`src/rtl/des_pkg.sv`:
```
// des_pkg: shared DES datapath constants and helpers
package des_pkg;
  localparam int DES_BLOCK_W = 64;
  function automatic int ptr_w(input int depth);
    return (depth > 1) ? $clog2(depth) : 1;
  endfunction
endpackage

```
`src/rtl/des_fifo_ram.sv`:
```
// des_fifo_ram: DEPTH x WIDTH storage with sync write and async read, no reset
module des_fifo_ram
  import des_pkg::*;
#(
  parameter int WIDTH = DES_BLOCK_W,
  parameter int DEPTH = 4,
  parameter int AW    = ptr_w(DEPTH)
) (
  input  logic             clk,
  input  logic             we,
  input  logic [AW-1:0]    waddr,
  input  logic [WIDTH-1:0] wdata,
  input  logic [AW-1:0]    raddr,
  output logic [WIDTH-1:0] rdata
);
  logic [WIDTH-1:0] mem [DEPTH];
  always_ff @(posedge clk)
    if (we) mem[waddr] <= wdata;
  assign rdata = mem[raddr];
endmodule

```
`src/rtl/des_block_fifo.sv`:
```
// des_block_fifo: first-word-fall-through ready/valid buffer for DES blocks
module des_block_fifo
  import des_pkg::*;
#(
  parameter int WIDTH    = DES_BLOCK_W,
  parameter int DEPTH    = 4,
  parameter int AF_LEVEL = 3,
  parameter int AW       = ptr_w(DEPTH),
  parameter int LW       = $clog2(DEPTH + 1)
) (
  input  logic             clk,
  input  logic             rst,
  input  logic             flush,
  input  logic             in_valid,
  output logic             in_ready,
  input  logic [WIDTH-1:0] in_data,
  output logic             out_valid,
  input  logic             out_ready,
  output logic [WIDTH-1:0] out_data,
  output logic [LW-1:0]    level,
  output logic             almost_full
);
  logic [AW-1:0]    wr_ptr, rd_ptr;
  logic [WIDTH-1:0] rdata;
  logic             push, pop;
  assign in_ready    = level != LW'(DEPTH);
  assign out_valid   = level != '0;
  assign almost_full = level >= LW'(AF_LEVEL);
  assign push        = in_valid && in_ready && !flush && !rst;
  assign pop         = out_valid && out_ready && !flush && !rst;
  // Gate storage so stale entries never leak out while empty
  assign out_data    = out_valid ? rdata : '0;
  des_fifo_ram #(.WIDTH(WIDTH), .DEPTH(DEPTH), .AW(AW)) u_ram (
    .clk  (clk),
    .we   (push),
    .waddr(wr_ptr),
    .wdata(in_data),
    .raddr(rd_ptr),
    .rdata(rdata)
  );
  always_ff @(posedge clk) begin
    if (rst || flush) begin
      wr_ptr <= '0;
      rd_ptr <= '0;
      level  <= '0;
    end else begin
      if (push) wr_ptr <= (wr_ptr == AW'(DEPTH - 1)) ? '0 : wr_ptr + 1'b1;
      if (pop) rd_ptr <= (rd_ptr == AW'(DEPTH - 1)) ? '0 : rd_ptr + 1'b1;
      if (push && !pop) level <= level + 1'b1;
      else if (pop && !push) level <= level - 1'b1;
    end
  end
endmodule
```
`config.mk`:
```
export PLATFORM = asap7
export DESIGN_NAME = des_block_fifo
export DESIGN_NICKNAME = d
export VERILOG_FILES = /design/src/rtl/des_pkg.sv /design/src/rtl/des_fifo_ram.sv /design/src/rtl/des_block_fifo.sv
export SDC_FILE = /design/constraint.sdc
export NUM_CORES = 1
export LEC_CHECK = 0
export ABC_AREA = 1
export ABC_CLOCK_PERIOD_IN_PS = 500
export BUFFER_PORTS_ARGS = -buffer_cell BUFx4_ASAP7_75t_R
export CAP_MARGIN = 20
export CORE_MARGIN = 2.5
export CORE_UTILIZATION = 50
export CORNER = BC
export DETAILED_ROUTE_END_ITERATION = 8
export GPL_TIMING_DRIVEN = 1
export HOLD_SLACK_MARGIN = 2.0
export PLACE_DENSITY = 0.69
export SLEW_MARGIN = 0
export SYNTH_ARGS = -nofsm -noshare
export SYNTH_HDL_FRONTEND = slang
export SYNTH_HIERARCHICAL = 1
export SYNTH_MINIMUM_KEEP_SIZE = 0
export SYNTH_SLANG_ARGS = --single-unit
```
`constraint.sdc`:
```
# times in ps, capacitances in fF
create_clock -name clk -period 500 [get_ports clk]
set_clock_uncertainty 5 [all_clocks]
set_input_delay 0 -clock clk [delete_from_list [all_inputs] [get_ports clk]]
set_output_delay 0 -clock clk [all_outputs]
set_load 10 [all_outputs]
```
==> results of run 1 <==
## cell type report
cell class | instances | area, sq um
fillers | 2467 | 176
multi-input cells | 1196 | 130
flip-flops and latches | 263 | 76.7
repair buffers | 620 | 50.8
inverters | 341 | 15.2
clock buffers | 25 | 6.44
well taps | 158 | 4.61
clock inverters | 1 | 0.379
## state kept, by name, summed over array words and instances, names as in the netlist
signal and count:
rd_ptr 2, u_ram/mem 256, wr_ptr 2, level 3
## worst paths after layout
path	start	end	slack [ps]	depth (start not counted)
setup / recovery	rd_ptr[0]$_SDFFE_PP0P_	out_data[20]	127	8
hold / removal	flush	wr_ptr[0]$_SDFFE_PP0P_	4	8
setup reg to reg	level[1]$_SDFFE_PP0P_	u_ram/mem[2][35]$_DFFE_PP_	166	10
hold reg to reg	u_ram/mem[1][2]$_DFFE_PP_	u_ram/mem[1][2]$_DFFE_PP_	40	3
## kinds of logic (layout without fill, tap and decap cells)
kind of cell | Yosys count | count (layout)
compound gates | 524 | 524
xor+xnor | 1 | 1
buf+inv | 486 | 987
flops | 263 | 263
simple gates | 671 | 671
## worst reg2reg max path: cells and delay by family (launching register included)
family / cells / stage delay [ps]
and+or+nand+nor: 6 / 144
DFF: 1 / 49
buffers and inverters: 4 / 128
## metal layers
layer | share of wire (%) | global-route usage, % | wire length [microns]
M4 | 6.5 | 1.72 | 325
M5 | 2.4 | 1.23 | 119
M2 | 40 | 19.3 | 2000
M7 | 0 | 0 | 0
M6 | 0 | 0 | 0
M3 | 51 | 18.6 | 2580
## synth_stat cells (all sizes together)
cell,instances,share of area [%]
OAI21,516,26
INV,341,6.4
NOR2,331,12
DFFHQN,263,33
BUF,145,5.2
NAND2,141,5.4
NAND3,128,8.8
AND2,66,2.5
AO21,3,0.11
AOI21,3,0.15
AND3,2,0.075
OA21,2,0.087
OR4,2,0.087
OR2,1,0.037
XOR2,1,0.075
## through the flow
step	cells	worst slack, ps	area [sq um]	hold WS [ps]
after floorplan	1945	293	234	-0.430
after detailed placement	2124	195	244	21.3
final	2604	127	284	4.19
after global placement	2124	203	244	21.1
after global routing	2604	119	284	2.58
after CTS	2581	142	282	-46.0
## power breakdown
part / switching, mW / leakage (nW) / total (mW) / internal [mW]
combinational: 0.226 / 128 / 0.412 / 0.185
clock: 0.296 / 6.53 / 0.659 / 0.364
sequential: 0.0440 / 42.8 / 0.931 / 0.887
==> results.sh, run 1 <==
export IMPL_path_clk_slew_ps=18
export IMPL_via_per_inst=6.49
export IMPL_grt_pass1_wl_mm=8.10
export IMPL_worst_slew_pin_slew_ps=327
export IMPL_maxCapViolations=0
export IMPL_std_cell_rows=79
export IMPL_slew_violations=9
export IMPL_crit_type="reg2out"
export IMPL_htree_levels=1
export IMPL_crit_arrival_ps=368
export IMPL_drive_gt1_share_pct=30.0
export IMPL_n_antenna_cell=0
export IMPL_fin_crit_sh_pct=74.6
export IMPL_synth_distinct_cells=23
export IMPL_synth_comb_area_leader="simple AND/OR/NAND/NOR gates"
export IMPL_numCtsBuffers=16
export IMPL_final_common_cell="OAI21x1"
export IMPL_ys_ff_latch=263
export IMPL_gp_congestion=0.532
export IMPL_finalSetupViolations=0
export IMPL_synth_avg_cell_area_sq_um=0.120
export IMPL_first_iter_violations=151
export IMPL_cp_top_family="buffers and inverters"
export IMPL_clockRootBuffer="BUFx8"
export IMPL_grt_usage_pct=8.50
export IMPL_endpoint_kind="primary output"
export IMPL_routed_wl_mm=5.02
export IMPL_relSlewSlack_pct=-2.25
export IMPL_clock_latency_ps=68
export IMPL_vdd_drop_max_v=0.00557
export IMPL_p_leak_nw=177
export IMPL_max_clock_path_buffers=3
export IMPL_synth_nets=2014
export IMPL_start_kind="flip-flop"
export IMPL_period_needed_ps=373
export IMPL_status="finished, violations left"
export IMPL_yosysSeqAreaShare_pct=32.8
export IMPL_finalCoreUtilization_pct=61.8
export IMPL_power_mw=2.00
export IMPL_dpl_hpwl_mm=2.97
export IMPL_place_port_buffers=138
export IMPL_core_area_sq_um=460
export IMPL_cts_sinks=263
export IMPL_wire_per_inst_microns=1.93
export IMPL_final_cell_mix="OAI21x1 (516), BUFx2 (455), INVx1 (332)"
export IMPL_cts_tree="done"
export IMPL_die_w_microns=26.6
export IMPL_slowest_delay_ps=48
export IMPL_cts_setup_buffers=0
export IMPL_synth_xor_area_share_pct=0.0749
export IMPL_grt_max_degree=97
export IMPL_hold_class="in2reg"
export IMPL_num_vias=16900
export IMPL_crit_required_ps=495
export IMPL_syn_inst=1945
export IMPL_path_cells="INVx3 -> INVx3 -> BUFx6f -> NOR2x1 -> NOR2x1 -> NOR2x1 -> AND2x2 -> BUFx4"
export IMPL_post_cts_resized=0
export IMPL_power_density_nw_per_um2=7050
export IMPL_yosys_area_share_simple_pct=29.3
export IMPL_grt_pass1_vias=16500
export IMPL_die_h_microns=26.6
export IMPL_crit_fanout=62
export IMPL_violations="slew limit"
export IMPL_initial_utilization_pct=50.8
export IMPL_netlist_area_sq_um=234
export IMPL_yosys_warnings=33
export IMPL_cp_buffers_inverters=4
export IMPL_crit_top_cell="NOR2x1"
export IMPL_fin_tns_setup_ps=0
export IMPL_max_freq_ghz=2.68
export IMPL_die_area_sq_um=708
export IMPL_antenna_left=0
export IMPL_grt_overflow_total=0
export IMPL_cts_hold_buffers=431
export IMPL_hold_violations=0
export IMPL_synthAdderAreaFrac_pct=0
export IMPL_area_delta_synth_final_pct=21.6
export IMPL_rsz0062_at_grt="false"
export IMPL_dr_pass1_iters=4
export IMPL_ios=139
export IMPL_synth_compound_area_share_pct=26.1
export IMPL_drc=0
export IMPL_final_nets=2507
export IMPL_slowest_stage="DFFHQNx1"
Note: power is estimated with default switching activity, not from simulation.
==> inputs of run 2 (changes only) <==
--- a/config.mk
+++ b/config.mk
@@ -6,7 +6,7 @@
 export NUM_CORES = 1
 export LEC_CHECK = 0
 export ABC_AREA = 1
-export ABC_CLOCK_PERIOD_IN_PS = 500
+export ABC_CLOCK_PERIOD_IN_PS = 300
 export BUFFER_PORTS_ARGS = -buffer_cell BUFx4_ASAP7_75t_R
 export CAP_MARGIN = 20
 export CORE_MARGIN = 2.5
@@ -15,7 +15,7 @@
 export DETAILED_ROUTE_END_ITERATION = 8
 export GPL_TIMING_DRIVEN = 1
 export HOLD_SLACK_MARGIN = 2.0
-export PLACE_DENSITY = 0.69
+export PLACE_DENSITY = 0.72
 export SLEW_MARGIN = 0
 export SYNTH_ARGS = -nofsm -noshare
 export SYNTH_HDL_FRONTEND = slang
==> constraint.sdc (replaced) <==
# times in ps, capacitances in fF
create_clock -name clk -period 300 [get_ports clk]
set_clock_uncertainty 5 [all_clocks]
set_input_delay 0 -clock clk [delete_from_list [all_inputs] [get_ports clk]]
set_output_delay 0 -clock clk [all_outputs]
set_load 10 [all_outputs]
==> run 2 against run 1 <==
Effect of this change: highest routed layer unchanged; register-to-register slack lost 150 ps; non-clock buffer count increased by 2; first-iteration DRC count grew 25%; die area is the same; combinational power rose by 67%; the flow now finishes without violations.
==> results.sh, run 2 (synthesis results as in run 1) <==
export IMPL_status="completed"
export IMPL_worstHoldPathCells=7
export IMPL_clockRootBuffer="BUFx8"
export IMPL_cts_sinks=263
export IMPL_m4WireLength_microns=386
export IMPL_worst_slew_pin_slew_ps=287
export IMPL_grt_max_degree=131
export IMPL_finalSetupViolations=0
export IMPL_fin_area_sq_um=285
export IMPL_drc=0
export IMPL_slowest_delay_ps=48
export IMPL_antenna_left=0
export IMPL_grt_usage_pct=8.70
export IMPL_period_needed_ps=285
export IMPL_grt_pass1_wl_mm=8.28
export IMPL_hold_violations=0
export IMPL_dp_slack_ps=59.6
export IMPL_post_dp_cell_area_sq_um=247
export IMPL_htree_levels=1
export IMPL_rsz0062_at_grt="false"
export IMPL_maxCapViolations=0
export IMPL_m2Wirelength_mm=1.98
export IMPL_dpl_hpwl_mm=3.05
export IMPL_cts_setup_buffers=0
export IMPL_final_cell_mix="OAI21x1 (516), BUFx2 (437), INVx1 (332)"
export IMPL_routed_wl_mm=5.17
export IMPL_path_cells="INVx3 -> BUFx24 -> NAND3x1 -> BUFx2 -> NAND2x1 -> BUFx2"
export IMPL_crit_type="reg2reg"
export IMPL_crit_required_ps=357
export IMPL_cts_tree="done"
export IMPL_crit_top_cell="BUFx2"
export IMPL_largest_register_ffs=256
export IMPL_wl_m3_mm=2.66
export IMPL_cp_top_family="buffers and inverters"
export IMPL_place_port_buffers=138
export IMPL_first_iter_violations=189
export IMPL_max_freq_ghz=3.50
export IMPL_slowest_stage="NAND3x1"
export IMPL_setup_slack_ps=14.5
export IMPL_numCtsBuffers=16
export IMPL_path_clk_slew_ps=17
export IMPL_num_vias=17000
export IMPL_crit_arrival_ps=342
export IMPL_endpoint_kind="flip-flop"
export IMPL_crit_cells=6
export IMPL_initial_utilization_pct=50.8
export IMPL_crit_fanout=113
export IMPL_hold_class="in2reg"
export IMPL_finalCoreUtilization_pct=62.1
export IMPL_grt_overflow_total=0
export IMPL_dr_pass1_iters=3
export IMPL_p_leak_nw=180
export IMPL_post_cts_resized=0
export IMPL_core_area_sq_um=460
export IMPL_die_w_microns=26.6
export IMPL_ios=139
export IMPL_vdd_drop_max_v=0.00606
export IMPL_worstRegToRegCells=6
export IMPL_cts_hold_buffers=436
export IMPL_grt_pass1_vias=16700
export IMPL_n_antenna_cell=0
export IMPL_power_density_nw_per_um2=11500
export IMPL_die_area_sq_um=708
export IMPL_max_clock_path_buffers=3
export IMPL_top_register="u_ram/mem"
export IMPL_wire_per_inst_microns=1.98
export IMPL_area_delta_synth_final_pct=22.1
export IMPL_clock_latency_ps=65
export IMPL_std_cell_rows=79
export IMPL_slew_violations=0
export IMPL_drive_gt1_share_pct=30.1
export IMPL_die_h_microns=26.6
export IMPL_fin_tns_setup_ps=0
export IMPL_fin_crit_sh_pct=95.2
export IMPL_reg_largest_list="u_ram/mem x256, level x3"
export IMPL_final_common_cell="OAI21x1"
export IMPL_via_per_inst=6.54
export IMPL_final_nets=2509
export IMPL_top_layer_used="M5"
export IMPL_relSlewSlack_pct=10.3
export IMPL_start_kind="flip-flop"
export IMPL_cp_buffers_inverters=4
export IMPL_gp_congestion=0.527
run 2: tightest hold or removal path: stages:
cell,delay [ps]
BUFx2,11
BUFx2,12
BUFx2,12
BUFx4,17
BUFx2,17
NAND3x1,13
NAND2x1,7
run 2: cell type report:
cell class	instances	area, sq um
Tap cell	158	4.61
Clock inverter	6	0.744
Timing Repair Buffer	622	52.5
Sequential cell	263	76.7
Clock buffer	21	5.60
Multi-Input combinational cell	1196	130
Inverter	341	15.2
Fill cell	2415	174
run 2: where the power goes:
group | total, mW | internal, mW | switching [mW]
sequential | 1.55 | 1.48 | 0.0741
clock | 1.04 | 0.532 | 0.507
combinational | 0.689 | 0.310 | 0.379
run 2: path summary, 6_finish.rpt:
kind	startpoint	end	slack [ps]
hold reg to reg	u_ram/mem[3][39]$_DFFE_PP_	u_ram/mem[3][39]$_DFFE_PP_	40
setup / recovery	wr_ptr[1]$_SDFFE_PP0P_	u_ram/mem[2][20]$_DFFE_PP_	15
hold / removal	in_data[55]	u_ram/mem[0][55]$_DFFE_PP_	5
setup reg to reg	wr_ptr[1]$_SDFFE_PP0P_	u_ram/mem[2][20]$_DFFE_PP_	15
run 2: layer usage:
layer,vias to the layer above,track usage [%]
M7,-,0
M1,7003,-
M6,0,0
M2,9237,19.1
M3,664,19.0
M5,0,1.63
M4,145,2.07
run 2: through the flow:
step                total power, mW  hold slack, ps  std cells
floorplan                      2.04          -0.430       1945
global placement               2.15            21.1       2143
detailed placement             2.16            21.2       2143
CTS                            3.28          -0.134       2606
global route                   3.36            3.34       2607
finish                         3.28            5.37       2607
==> inputs of run 3 (changes only) <==
--- a/config.mk
+++ b/config.mk
@@ -12,13 +12,12 @@
 export CORE_MARGIN = 2.5
 export CORE_UTILIZATION = 50
 export CORNER = BC
+export CTS_BUF_LIST = BUFx2_ASAP7_75t_R BUFx4_ASAP7_75t_R BUFx8_ASAP7_75t_R
 export DETAILED_ROUTE_END_ITERATION = 8
 export GPL_TIMING_DRIVEN = 1
 export HOLD_SLACK_MARGIN = 2.0
-export PLACE_DENSITY = 0.72
+export PLACE_DENSITY = 0.73
 export SLEW_MARGIN = 0
 export SYNTH_ARGS = -nofsm -noshare
 export SYNTH_HDL_FRONTEND = slang
-export SYNTH_HIERARCHICAL = 1
-export SYNTH_MINIMUM_KEEP_SIZE = 0
 export SYNTH_SLANG_ARGS = --single-unit
==> run 3 against run 2 <==
Effect of this change: the flow now finishes with violations (setup timing); cell count down 23%; non-clock buffer count up 33; synthesized cell count down 35%; critical path type is now reg2out.
==> results.sh, run 3 <==
export IMPL_status="finished, violations left"
export IMPL_violations="setup timing"
export IMPL_dpl_hpwl_mm=2.26
export IMPL_numCtsBuffers=31
export IMPL_final_common_cell="AO21x1"
export IMPL_period_needed_ps=301
export IMPL_hold_violations=0
export IMPL_dr_pass1_iters=4
export IMPL_core_area_sq_um=332
export IMPL_largest_register_ffs=256
export IMPL_setup_slack_ps=-0.929
export IMPL_ios=139
export IMPL_clock_latency_ps=75
export IMPL_endpoint_kind="primary output"
export IMPL_grt_usage_pct=8.11
export IMPL_yosysMostFrequentCell="AO21x1"
export IMPL_slew_violations=0
export IMPL_p_leak_nw=142
export IMPL_worst_slew_pin_slew_ps=153
export IMPL_crit_arrival_ps=296
export IMPL_power_density_nw_per_um2=15400
export IMPL_die_w_microns=23.4
export IMPL_maxCapViolations=0
export IMPL_wl_m3_mm=2.02
export IMPL_max_clock_path_buffers=3
export IMPL_finalCoreUtilization_pct=67.6
export IMPL_hold_class="in2reg"
export IMPL_antenna_left=0
export IMPL_initial_utilization_pct=51.1
export IMPL_std_cell_rows=67
export IMPL_path_clk_slew_ps=12
export IMPL_die_area_sq_um=549
export IMPL_first_iter_violations=288
export IMPL_crit_fanout=64
export IMPL_yosysSeqAreaShare_pct=45.5
export IMPL_ys_flop_type="DFFHQNx1"
export IMPL_num_vias=13500
export IMPL_final_cell_mix="AO21x1 (502), BUFx2 (488), NOR2x1 (265)"
export IMPL_drc=0
export IMPL_gp_congestion=0.527
export IMPL_finalSetupViolations=1
export IMPL_cts_sinks=265
export IMPL_ys_ff_latch=265
export IMPL_wire_per_inst_microns=2.05
export IMPL_grt_pass1_wl_mm=6.05
export IMPL_crit_type="reg2out"
export IMPL_start_kind="flip-flop"
export IMPL_place_port_buffers=138
export IMPL_hold_slack_ps=10.2
export IMPL_synth_distinct_cells=21
export IMPL_yosys_top_cells_area="DFFHQNx1 (46%), AO21x1 (26%), NOR2x1 (14%)"
export IMPL_clockRootBuffer="BUFx4"
export IMPL_netlist_area_sq_um=170
export IMPL_area_delta_synth_final_pct=32.3
export IMPL_fin_crit_sh_pct=100
export IMPL_fillers=1540
export IMPL_drive_gt1_share_pct=39.7
export IMPL_yosys_warnings=1
export IMPL_synth_largest_area_cell="DFFHQNx1"
export IMPL_reg_largest_list="u_ram.mem x256, level x3"
export IMPL_synth_top_area_share_pct=45.5
export IMPL_die_h_microns=23.4
export IMPL_async_flop_share_pct=0
export IMPL_synth_avg_cell_area_sq_um=0.134
export IMPL_synth_nets=1336
export IMPL_max_freq_ghz=3.32
export IMPL_top_register="u_ram.mem"
export IMPL_m2Wirelength_mm=1.53
export IMPL_grt_max_degree=129
export IMPL_grt_overflow_total=0
export IMPL_grt_pass1_vias=12000
export IMPL_routed_wl_mm=4.10
export IMPL_via_per_inst=6.75
export IMPL_crit_required_ps=295
export IMPL_final_nets=1918
export IMPL_m4WireLength_microns=405
export IMPL_syn_inst=1267
export IMPL_n_antenna_cell=0
export IMPL_cts_tree="done"
export IMPL_relSlewSlack_pct=52.3
export IMPL_vdd_drop_max_v=0.00436
export IMPL_htree_levels=1
export IMPL_synth_common_cells="AO21x1 (502), NOR2x1 (268), DFFHQNx1 (265), AOI21x1 (67), BUFx2 (59)"
-- run 3: changes by cell type after synthesis, moves of 39 or more --
| cell | previous run | this run |
|---|---|---|
| AOI21x1 | 3 | 67 |
| AO21x1 | 3 | 502 |
| AND2x2 | 66 | 1 |
| INVx1 | 336 | 14 |
| NAND2x1 | 137 | 13 |
| NAND3x1 | 128 | 2 |
| BUFx3 | 54 | 15 |
| NOR2x1 | 327 | 268 |
| OAI21x1 | 516 | 2 |
-- run 3: layout make-up --
class	count	area (sq um)	area share (%)
clock inverters	1	0.102	0.0455
clock buffers	55	8.28	3.69
well taps	134	3.91	1.74
repair buffers	655	53.8	24.0
flip-flops and latches	265	77.3	34.4
multi-input cells	881	80.3	35.8
inverters	15	0.729	0.325
-- run 3: critical path, cell delays in order, from the launching register on --
cell and delay [ps]:
DFFHQNx2 52, BUFx24 26, AO21x1 37, AO21x1 19, AOI21x1 8, BUFx4 30
-- run 3: final timing paths --
check | end | depth (start not counted) | slack [ps] | startpoint
worst max-delay path | out_data[47] | 5 | -0.9 | flip-flop
worst min-delay path | u_ram.mem[1][51]$_DFFE_PP_ | 8 | 10 | in_data[51]
worst max register to register | u_ram.mem[3][8]$_DFFE_PP_ | 10 | 26 | level[0]$_SDFFE_PP0P_
worst min register to register | u_ram.mem[0][29]$_DFFE_PP_ | 2 | 44 | u_ram.mem[0][29]$_DFFE_PP_
-- run 3: kinds of logic after synthesis --
group                     share of synthesized area [%]
and+or+nand+nor                                    15.7
xor gates and xnor gates                          0.189
DFF                                                45.5
AOI/OAI and AO/OA                                  31.3
buffers and inverters                              7.23
-- run 3: layer usage --
metal	vias up	GRT usage [%]	share of wire, %
M1	5454	-	-
M2	7146	18.5	37
M3	806	16.3	49
M4	130	2.57	9.9
M5	0	1.82	3.5
M6	0	0	0
M7	-	0	0
-- run 3: report_power, final --
group	leakage, nW	internal (mW)	switching (mW)
logic	98.4	0.392	0.262
registers	36.3	1.55	0.0958
clock network	7.03	0.688	0.473
total	142	2.63	0.831
-- run 3: what timing repair did --
item,4_1_cts,5_1_grt
resized for setup,0,13
hold buffers,306,171
hold endpoints to repair,265,103
setup buffers,0,1
endpoints found under the setup margin,0,43
-- run 3: metrics by stage --
stage	setup slack, ps	setup TNS [ps]	std cells	cell area, sq um	power (mW)
4_1_cts	4.18	0	1833	211	3.40
6_report	-0.929	-0.929	2006	224	3.46
5_1_grt	-4.30	-17.2	2006	224	3.54
2_1_floorplan	87.3	0	1267	170	2.09
3_5_place_dp	47.9	0	1471	180	2.18
3_3_place_gp	52.5	0	1471	180	2.18
